[src/rtl/hold_reg_bank.sv]
// hold_reg_bank: CHANNELS independent WIDTH-bit hold registers with
// per-channel load enable, a selectable registered/transparent output,
// and a snapshot engine that streams an atomic copy of all channels.
// Ports:
//   clk, rst_n            clock, asynchronous active-low reset
//   mode                  0 = registered q, 1 = transparent-when-enabled q
//   en, d, q              per-channel enable, data in, data out (packed)
//   snap_req, snap_busy   snapshot request / stream in progress
//   out_valid, out_ready  snapshot beat handshake
//   out_data, out_ch      beat payload and its channel index
//   out_last              beat carries channel CHANNELS-1
//   drop_cnt              saturating count of requests ignored mid-stream
module hold_reg_bank #(
    parameter int WIDTH    = 8,
    parameter int CHANNELS = 4,
    parameter int CNT_W    = 8,
    localparam int IDX_W   = $clog2(CHANNELS)
) (
    input  logic                      clk,
    input  logic                      rst_n,
    input  logic                      mode,
    input  logic [CHANNELS-1:0]       en,
    input  logic [CHANNELS*WIDTH-1:0] d,
    output logic [CHANNELS*WIDTH-1:0] q,
    input  logic                      snap_req,
    output logic                      snap_busy,
    output logic                      out_valid,
    input  logic                      out_ready,
    output logic [WIDTH-1:0]          out_data,
    output logic [IDX_W-1:0]          out_ch,
    output logic                      out_last,
    output logic [CNT_W-1:0]          drop_cnt
);

    typedef enum logic {
        S_IDLE,
        S_STREAM
    } state_t;

    localparam logic [IDX_W-1:0] LAST_IDX = IDX_W'(CHANNELS - 1);

    logic [WIDTH-1:0] r_s    [CHANNELS];
    logic [WIDTH-1:0] r_snap [CHANNELS];
    logic [WIDTH-1:0] w_nxt_s[CHANNELS];

    state_t           r_state;
    state_t           w_state_nx;
    logic [IDX_W-1:0] r_idx;
    logic [IDX_W-1:0] w_idx_nx;
    logic [CNT_W-1:0] r_drop;
    logic             w_cap;
    logic             w_stream;
    logic             w_last;
    logic             w_drop_inc;

    // The next stored value doubles as the transparent output and as
    // the snapshot source, so a snapshot sees the post-edge contents.
    for (genvar gi = 0; gi < CHANNELS; gi++) begin : g_ch
        assign w_nxt_s[gi] = en[gi] ? d[gi*WIDTH +: WIDTH] : r_s[gi];
        assign q[gi*WIDTH +: WIDTH] = mode ? w_nxt_s[gi] : r_s[gi];
    end

    assign w_stream = (r_state == S_STREAM);
    assign w_last   = w_stream && (r_idx == LAST_IDX);

    always_comb begin
        w_state_nx = r_state;
        w_idx_nx   = r_idx;
        w_cap      = 1'b0;
        unique case (r_state)
            S_IDLE: begin
                if (snap_req) begin
                    w_state_nx = S_STREAM;
                    w_idx_nx   = '0;
                    w_cap      = 1'b1;
                end
            end
            S_STREAM: begin
                if (out_ready) begin
                    if (w_last) begin
                        w_state_nx = S_IDLE;
                        w_idx_nx   = '0;
                    end else begin
                        w_idx_nx = r_idx + 1'b1;
                    end
                end
            end
            default: begin
                w_state_nx = S_IDLE;
                w_idx_nx   = '0;
            end
        endcase
    end

    // Requests are only honoured in IDLE; anything seen mid-stream,
    // including on the final acceptance edge, is counted as dropped.
    assign w_drop_inc = w_stream && snap_req && (r_drop != '1);

    always_ff @(posedge clk or negedge rst_n) begin
        if (!rst_n) begin
            r_state <= S_IDLE;
            r_idx   <= '0;
            r_drop  <= '0;
        end else begin
            r_state <= w_state_nx;
            r_idx   <= w_idx_nx;
            if (w_drop_inc) begin
                r_drop <= r_drop + 1'b1;
            end
        end
    end

    always_ff @(posedge clk or negedge rst_n) begin
        if (!rst_n) begin
            for (int i = 0; i < CHANNELS; i++) begin
                r_s[i]    <= '0;
                r_snap[i] <= '0;
            end
        end else begin
            for (int i = 0; i < CHANNELS; i++) begin
                r_s[i] <= w_nxt_s[i];
                if (w_cap) begin
                    r_snap[i] <= w_nxt_s[i];
                end
            end
        end
    end

    assign snap_busy = w_stream;
    assign out_valid = w_stream;
    assign out_ch    = r_idx;
    assign out_last  = w_last;
    assign out_data  = w_stream ? r_snap[r_idx] : '0;
    assign drop_cnt  = r_drop;

endmodule

[config.mk]
export PLATFORM = asap7
export DESIGN_NAME = hold_reg_bank
export DESIGN_NICKNAME = d
export VERILOG_FILES = /design/src/rtl/hold_reg_bank.sv
export SDC_FILE = /design/constraint.sdc
export NUM_CORES = 1
export LEC_CHECK = 0
export ABC_CLOCK_PERIOD_IN_PS = 210
export BUFFER_PORTS_ARGS = -buffer_cell BUFx2_ASAP7_75t_R
export CAP_MARGIN = 20
export CELL_PAD_IN_SITES_DETAIL_PLACEMENT = 2
export CELL_PAD_IN_SITES_GLOBAL_PLACEMENT = 2
export CORE_MARGIN = 1.5
export CORE_UTILIZATION = 33
export CORNER = TC
export DETAILED_ROUTE_END_ITERATION = 7
export GPL_TIMING_DRIVEN = 0
export HOLD_SLACK_MARGIN = 6.0
export PLACE_DENSITY = 0.82
export SETUP_SLACK_MARGIN = 40.0
export SYNTH_ARGS = -nofsm -noshare
export SYNTH_HDL_FRONTEND = slang
export SYNTH_SLANG_ARGS = --single-unit
[constraint.sdc]
# times in ps, capacitances in fF
create_clock -name clk -period 210 [get_ports clk]
set_clock_uncertainty 5 [all_clocks]
set_input_delay 10.5 -clock clk [delete_from_list [all_inputs] [get_ports clk]]
set_output_delay 10.5 -clock clk [all_outputs]
set_load 1 [all_outputs]
; ---- Word level (Yosys, flattened, before mapping)
; Cells that the tools add are included.
[classes]
eq_ne = 4
mux = 21
order_cmp = 1
n_bitwise = 2
div_mod_pow = 0
n_reduce_logical = 4
mul = 0
add_sub_neg = 2
shift = 0
[ops]
columns = cell, n
row1 = 2-to-1 mux 8 bit, 11
row2 = binary-select mux 8 bit (select 2 bit), 1
row3 = adder 8 x 1 -> 8 bit (second input constant), 1
row4 = != test 8 bit (second input constant), 1
row5 = 2-to-1 mux 2 bit, 3
row6 = 2-to-1 mux 1 bit, 4
row7 = != test 2 bit (second input constant), 2
row8 = case mux 2 bit (2 select lines), 1
row9 = greater-or-equal comparator 3 bit (second input constant), 1
row10 = logical AND 1 bit, 3
row11 = NOT 2 -> 3 bit, 1
row12 = adder 2 x 1 -> 2 bit (second input constant), 1
row13 = equality test 2 bit (second input constant), 1
row14 = case mux 1 bit (2 select lines), 1
row15 = AND reduction 2 bit, 1
row16 = NOT 1 bit, 1
[totals]
out_inout_bits = 53
romBits = 0
elab_cells = 45
mem_bits_rw = 0
in_bits = 41
reg_bits = 75
n_memories = 0
latch_bits = 0

; ---- Longest topological paths before layout
; Gate-level depths: netlist of the first run.
[depth]
word_depth = 5
ltp_mapped = 5
ltp_nobuf = 4

; ---- Worst setup path before layout of the first run
; No wires, ideal clock.
[synth_path]
path_kind = register to register
start = reg r_drop[1] (netlist: drop_cnt[1])
end = reg r_drop[3] (netlist: drop_cnt[3])
stages_incl_launch_ff = 5
required_ps = 176.7
setup_slack_ps = -21.9
t_arrival_ps = 198.6
n_path_buf = 0
cell_sequence = DFFASRHQNx1 -> OR3x1 -> OR4x1 -> AND3x2 -> XNOR2x1
[synth_between]
elab_chain_len = 2
elab_cells_between_ends = 3
cone_classes = add/sub (1) / eq/ne (1) / reduce/logical (1)
[synth_lines]
columns = item, line_no
row1 = "start, declared", 50  ; logic [CNT_W-1:0] r_drop;
row2 = "start signal, assigned", 108  ; r_drop <= r_drop + 1'b1;
row3 = "parallel branches: the longest is 2 deep, another holds adder 8 x 1 -> 8 bit", --
; Several ways; the timed one is not identified.
; A chain may end at the register's enable or synchronous reset.

; ---- Final worst setup path of the first run
[layout_path]
start = reg r_idx[0] (netlist: out_ch[0])
end = out out_data[7]
[layout_between]
elab_chain_len = 5
[layout_lines]
columns = item, line_no
row1 = "start, declared", 48  ; logic [IDX_W-1:0] r_idx;
row2 = "start signal, assigned", 106  ; r_idx <= w_idx_nx;
row3 = NOT 2 -> 3 bit (not written as such), 133  ; assign out_data = w_stream ? r_snap[r_idx] : '0;
row4 = binary-select mux 8 bit (select 2 bit), 133
row5 = 2-to-1 mux 8 bit (not written as such) (2 in series), 133
row6 = 2-to-1 mux 8 bit, 133
row7 = "end, declared", 29  ; output logic [WIDTH-1:0] out_data,
; Every way passes these cells. The select of a mux whose other input is x is not followed.

==> results by stage, run 1 <==
Detailed routing:
- For this block, the routed nets add up to 2223 um of wire.
- The first detailed-routing pass took 4 iterations.
- The detailed router finished its first iteration with between 100 and 150 violations.
- The number of antenna-violating nets in the routed design is 0.
- The routed length per placed instance is 2.546 um.
- The DRC violation count after routing is 0.
- The average vias per placed instance is 6.227.
- The routed layout has 5436 vias.

Worst setup path:
- In this design, the largest share of critical-path delay is due to buffers and inverters.
- Data arrives at the worst endpoint at 272 ps.
- The end of the worst register-to-register path is drop_cnt[3]$_DFFE_PN0P_.
- The largest single stage delay on the critical path is between 60 and 70 ps.
- The setup path with the least slack is of type flip-flop to primary output.
- The worst setup path is captured at a primary output.
- The start of the worst register-to-register path is drop_cnt[1]$_DFFE_PN0P_.
- The critical path contains buffers and inverters numbering 3 combined.
- The critical path goes through BUFx6f -> BUFx6f -> NAND2x1 -> OA211x2 -> OA21x2 -> BUFx3.
- The most numerous cell type found on the critical path is BUFx6f.
- At the worst endpoint, the required time is 195 ps.
- The startpoint type of the worst setup path is a flip-flop.
- The cell at the slowest stage of the critical path is DFFASRHQNx1.
- The largest fanout of any net on the critical path is 7.
- The register-to-register setup slack is -14 ps.
- The number of cells traversed by the worst register-to-register path is 4.

Global route:
- The first-pass GRT wire length is 3115 um.
- The total overflow reported by the global router is 0.
- For this run, global-route usage on M3 was measured as 21.84%.
- In the global route stage, M4 resource usage came out at 2.002%.
- For this run, global-route usage on M2 was measured as 19.25%.
- The maximum number of pins on one net before global-route repair is 31.
- M3 is the most crowded layer.
- The number of global-route vias before repair is approximately 5400.
- Global routing used 9.527% of the available tracks across all layers.

Placed design:
- The routability congestion estimate from global placement is 0.5465.
- Detailed placement finished with a half-perimeter wire length of 1190 um.
- Timing analysis after detailed placement gives a worst setup slack of -34.67 ps.
- After detailed placement, the total cell area comes to roughly 73 um^2.
- The count of input and output buffers is 92.

Clock network:
- TritonCTS created 9 clock buffers.
- CTS placed an instance of BUFx4 at the clock tree root.
- The number of clock sinks is 75.
- TritonCTS built the clock tree.
- The H-tree depth is 3.
- The clock passes through at most 2 buffers.
- The register clock-pin slew on the reported worst setup and hold paths is 26 ps.
- The clock insertion delay at the later pin of the skew report is 67 ps.

Logic synthesis:
- The sequential area share after synthesis is between 40% and 50%.
- The most frequently used cell type in the post-synthesis netlist is DFFASRHQNx1.
- For this run, asynchronously set or reset flops after synthesis account for between 90% and 100%.
- The gate count of the mapped netlist is 404.
- The area of the mapped netlist is 57.05 um^2.
- In this run the mean area of a mapped cell was ~0.14 um^2.
- The commonest cells after synthesis are DFFASRHQNx1 (75), AO21x1 (63), NAND2x1 (56).
- Of all cell types, the one taking the most synthesized area is DFFASRHQNx1.
- The number of library cell types mapped by synthesis is 23.
- The total of flip-flops plus latches after synthesis is 75.
- The area share of the leading cell type in the synthesized netlist is 49.83%.
- The most used flip-flop cell after synthesis is DFFASRHQNx1.
- The number of warnings issued by yosys is 1.
- Ranked by total cell area, the synthesized netlist is headed by DFFASRHQNx1 (50%), AO21x1 (9.7%), NAND2x1 (8.6%).

Timing:
- The share of the cycle needed by the critical path after routing is 136.8%.
- Headroom to the max-slew limit came out at 70.66%.
- For the finished layout, the period the worst path requires is 287.3 ps.
- The transition time of the tightest slew-check pin is 93.88 ps.
- The number of setup violations in the final report is between 60 and 70.
- In the final timing run, aggregate negative setup slack is -1609 ps.
- The maximum clock rate is 3481 MHz.
- The number of pins with negative max-slew slack in the final report was 0.
- Setup repair after global routing could not meet its margin everywhere.
- The count of final hold-check violations is 0.
- The post-layout worst setup margin is -77.31 ps.

Cells and area:
- With fillers left out, the area of the finished cells amounts to roughly 92 um^2.
- Cells with a size suffix above 1 make up 55.21% of the layout.
- The final layout contains ~810 nets.
- The total inserted antenna cells is 0.
- Relative to the synthesized area, the layout overhead comes to 61.97%.

Die:
- The placement row count is 48.
- The initial cell density of the core is 33.55%.
- 94 I/O pins were placed.
- Measured along the x axis, the die boundary spans ~16 um.
- In this run the standard cell core region covers 170.1 um^2.
- The die covers 260.8 um^2.
- The die is 16.15 um tall.

Hold path:
- The class of the worst hold path is input port to asynchronous set/reset pin.

Status:
- The flow ran to the end, but the final reports show violations.
- The checks that failed: setup timing.

Pwr:
- The total power per unit cell area is around 25000 nW/um^2.
- The worst-case IR drop observed on VDD is around 6.1 mV.
- The leakage power figure is 73.11 nW.

Job:
- The number of max-cap violations is 0.
per-stage QoR:
stage	hold slack [ps]	std cells	utilization [%]	total power, mW
floorplan	-15.66	478	-	1.446
global placement	34.85	666	42.47	1.665
detailed placement	25.37	668	42.85	1.688
CTS	6.361	856	52.97	2.216
global route	7.186	873	54.34	2.383
finish	9.388	873	54.34	2.312
worst register-to-register path: stages, from the launching register on:
cell         delay [ps]
DFFASRHQNx1          65
OR3x1                42
OR4x1                52
AND3x2               28
XNOR2x1              14
cell usage in the layout, fill, tap and decap left out, types with 5 or more instances in the layout:
cell / netlist / final
BUFx3: 7 / 139
BUFx2: 18 / 136
DFFASRHQNx1: 75 / 75
TIEHIx1: 1 / 75
AO21x1: 63 / 63
NAND2x1: 56 / 52
OA21x2: 46 / 46
NOR2x1: 48 / 38
INVx1: 35 / 27
BUFx6f: 0 / 26
OA211x2: 16 / 16
AND2x4: 0 / 13
NOR2x2: 0 / 10
BUFx4: 0 / 9
INVx2: 1 / 8
OR3x1: 5 / 5
logic make-up (layout without fill, tap and decap cells):
family | count (synthesis) | after routing | synth area share, %
AND/OR/NAND/NOR | 134 | 134 | 20.75
AO/OA/AOI/OAI | 129 | 129 | 21.98
flip-flops | 75 | 75 | 49.83
buffers and inverters | 61 | 360 | 6.159
XOR/XNOR | 4 | 4 | 1.201
other | 1 | 75 | 0.07667
report_power, final:
part	total [mW]	switching (mW)	internal (mW)	leakage [nW]
logic	1.31	0.535	0.770	57.2
registers	0.694	0.111	0.583	13.6
clock network	0.313	0.170	0.143	2.36
total	2.31	0.816	1.50	73.1
state kept, by name, indices dropped and copies added (netlist names):
| name | count |
|---|---|
| r_s | 32 |
| out_valid | 1 |
| out_ch | 2 |
| r_snap | 32 |
| drop_cnt | 8 |
layout make-up:
class	instances	area, um^2
fill	1207	77.65
sequential	75	28.43
multi-input combinational	267	26.64
timing repair buffer	283	24.47
tie	75	3.281
buffer	25	3.208
tap	96	2.799
inverter	36	1.720
clock buffer	12	1.502
clock inverter	4	0.3645
timing repair:
item	CTS	global route
endpoints found under the setup margin	96	103
endpoints found under the hold margin	144	1
gates cloned	2	0
gates resized for setup	72	24
hold buffers	90	1
pin swaps	52	38
setup buffers	80	16
how the worst max path moves through the flow:
stage | startpoint | to | depth (start not counted)
floorplan | drop_cnt[1]$_DFFE_PN0P_ | drop_cnt[1]$_DFFE_PN0P_ | 4
global placement | drop_cnt[1]$_DFFE_PN0P_ | drop_cnt[1]$_DFFE_PN0P_ | 4
global route | out_ch[0]$_DFFE_PN0P_ | out_data[7] | 6
finish | out_ch[0]$_DFFE_PN0P_ | out_data[7] | 6
detailed placement | drop_cnt[1]$_DFFE_PN0P_ | drop_cnt[3]$_DFFE_PN0P_ | 4
CTS | out_ch[0]$_DFFE_PN0P_ | out_data[2] | 6
per-layer routing:
layer / wire (um) / up-vias / share of wire, %
M7: 0 / - / 0
M6: 0 / 0 / 0
M5: 67 / 0 / 3.0
M4: 135 / 62 / 6.1
M3: 1222 / 309 / 55
M2: 797 / 3089 / 36
M1: - / 1976 / -
Power figures use the tool's default switching activity.
==> run 2, diff against run 1 <==
REMOVE_ABC_BUFFERS = 1   (was not set)
==> run 2 against run 1 <==
- the flow still finishes with violations (setup timing)
- die area is the same
- combinational power about the same
- fmax increased by 1.1%
==> results by stage, run 2 (same netlist as run 1, synthesis figures left out) <==
Status:
- The run finished, with violations left.
- The checks that failed: setup timing.

Timing:
- The transition time of the tightest slew-check pin is 145.4 ps (+51.51 ps).
- The final hold slack is 9.240 ps (-0.1477 ps).
- The final period demand of the worst path is 284.1 ps (-3.247 ps).
- The count of final hold-check violations is 0 (unchanged).
- The number of pins with negative max-slew slack in the final report is 0 (unchanged).
- The normalized max-slew margin is 54.57% (-16 points).
- The share of the cycle needed by the critical path after routing is 135.3% (-1.5 points).
- Setup repair after global routing could not meet its margin everywhere.
- The post-layout worst setup margin is -74.06 ps (+3.248 ps).
- The post-route setup TNS is -1559 ps (+49.78 ps).
- The maximum clock rate was 3520 MHz (+1.1%).
- The number of setup violations in the final report is 80 (+16%).

Die:
- The core region area came to 170.1 um^2 (unchanged).
- The number of I/O pins is 94 (unchanged).
- The overall die width is 16.15 um (unchanged).
- The placement row count is 48 (unchanged).
- The die height is 16.15 um (unchanged).
- The full die area is 260.8 um^2 (unchanged).
- The initial cell density of the core is 33.55% (unchanged).

Clock network:
- The number of clock sinks came to 75 (unchanged).
- The worst-case clock buffer depth was 2 (unchanged).
- The buffer type at the clock tree root is BUFx4.
- The H-tree depth is 3 (unchanged).
- The register clock-pin slew on the reported worst setup and hold paths is 25 ps (about the same).
- The clock insertion delay at the later pin of the skew report is 64 ps (-2 ps).
- The TritonCTS clock tree is done.
- The CTS buffer count was 9 (unchanged).

Global route:
- The maximum number of pins on one net before global-route repair came to 58 (+87%).
- The total routing resource utilization after global routing came to 9.281% (-0.25 points).
- The total overflow reported by the global router is 0 (unchanged).
- The number of global-route vias before repair is 5283 (-1.7%).
- The first-pass GRT wire length is 3024 um (-2.9%).

Pwr:
- The maximum VDD drop came to 6.597 mV (+7.7%).
- The leakage power figure was 71.95 nW (-1.6%).
- The total power per unit cell area came to 25540 nW/um^2 (+2.1%).

Cells and area:
- Leaving out fill and tap cells, the most frequent cells in the layout are BUFx3 (146), BUFx2 (119), DFFASRHQNx1 (75), TIEHIx1 (75), AO21x1 (62).
- The most common cell after layout, fill and taps aside is BUFx3.
- The final-layout fill cell count was 1193 (-1.2%).
- The post-layout instance area is 91.15 um^2 (-1.4%).
- The total inserted antenna cells was 0 (unchanged).
- The area of the multi-input gates is 27.24 um^2 (+2.2%).
- From synthesis to final layout, the design area changed by 59.77%.
- The share of layout cells above drive strength 1 is 54.57% (-0.64 points).
- The number of nets in the layout is 802 (-1.4%).
- The storage element area came to 28.43 um^2 (unchanged).

Detailed routing:
- The detailed-router iteration count before antenna repair was 3 (-1).
- The wire length on M3 was 1142 um (-6.5%).
- The DRC violation count after routing is 0 (unchanged).
- The routed length per placed instance is 2.430 um (-4.6%).
- The sum of routed wire length over all layers came to 2095 um (-5.8%).
- The average vias per placed instance came to 6.256 (+0.47%).
- The number of DRC markers after the initial detailed-route iteration was 77 (-26%).
- The M4 routed wirelength came to 158 um (+17%).
- The via count of the routed design is 5393 (-0.79%).
- The number of antenna-violating nets in the routed design is 0 (unchanged).
- The length of routed wiring on M2 is 733 um (-8.0%).

Worst setup path:
- The largest fanout of any net on the critical path is 9 (+2).
- The critical path in this run is classified as flip-flop to primary output.
- STA classifies the critical path startpoint as a flip-flop.
- The number of cells traversed by the worst register-to-register path was 4 (unchanged).
- The worst setup path is captured at a primary output.
- The required time reported for the critical path endpoint is 195 ps (about the same).
- The endpoint arrival time on the critical path came to 269 ps (-3 ps).

Placed design:
- The half-perimeter wire length after placement came to 1045 um (-12%).
- The worst slack after detailed placement is -101.6 ps (-66.95 ps).
- The routability congestion estimate from global placement was 0.5526 (+1.1%).
- The count of input and output buffers is 93 (+1.1%).
- The placed instance area is 68.58 um^2 (-5.9%).

Job:
- The number of max-cap violations was 0 (unchanged).

Hold path:
- The class of the worst hold path is input port to asynchronous set/reset pin.
-- run 2: cell type report --
class	count	share of cell area [%]
Sequential cell	75	31.19
Multi-Input combinational cell	277	29.88
Timing Repair Buffer	286	27.94
Tie cell	75	3.599
Tap cell	96	3.071
Inverter	36	2.127
Clock buffer	14	1.951
Clock inverter	2	0.1759
Timing Repair inverter	1	0.06398
-- run 2: stage by stage --
step,utilization [%],power (mW),std cells
after floorplan,-,1.296,453
after global placement,39.95,1.517,642
after detailed placement,40.33,1.540,644
after CTS,51.66,2.174,835
after global routing,53.60,2.405,862
final,53.60,2.328,862
-- run 2: worst paths after layout --
path	from	slack, ps	to
worst max register to register	drop_cnt[2]$_DFFE_PN0P_	-24	drop_cnt[2]$_DFFE_PN0P_
worst min register to register	r_snap[7]$_DFFE_PN0P_	66	r_snap[7]$_DFFE_PN0P_
min in group clk	en[3]	9	r_s[7]$_DFF_PN0_
worst min-delay path	rst_n	9	drop_cnt[1]$_DFFE_PN0P_
worst max-delay path	out_ch[0]$_DFFE_PN0P_	-74	out_data[0]
max in group asynchronous	rst_n	146	r_snap[24]$_DFFE_PN0P_
-- run 2: layer usage --
layer / vias to the layer above / global-route usage [%]
M3: 264 / 20.91
M4: 62 / 2.958
M7: - / 0
M2: 3101 / 18.23
M6: 0 / 0
M1: 1964 / -
M5: 2 / 2.597
-- run 2: report_power, final --
part,switching (mW),total (mW),internal (mW)
combinational,0.555,1.32,0.768
clock,0.156,0.318,0.161
sequential,0.104,0.687,0.584
total,0.815,2.33,1.51
-- run 2: what timing repair did --
item	CTS	global route
hold endpoints to repair	142	0
setup buffers	85	24
hold buffers	80	0
gates cloned	10	3
pin swaps	27	25
gates resized for setup	98	34
endpoints found under the setup margin	96	98
-- run 2: worst max-delay path, stage by stage, from the launching register on --
cell and delay (ps):
DFFASRHQNx1 63, BUFx3 27, BUFx6f 24, NAND2x1 9
OA211x2 36, OA21x2 24, BUFx3 18
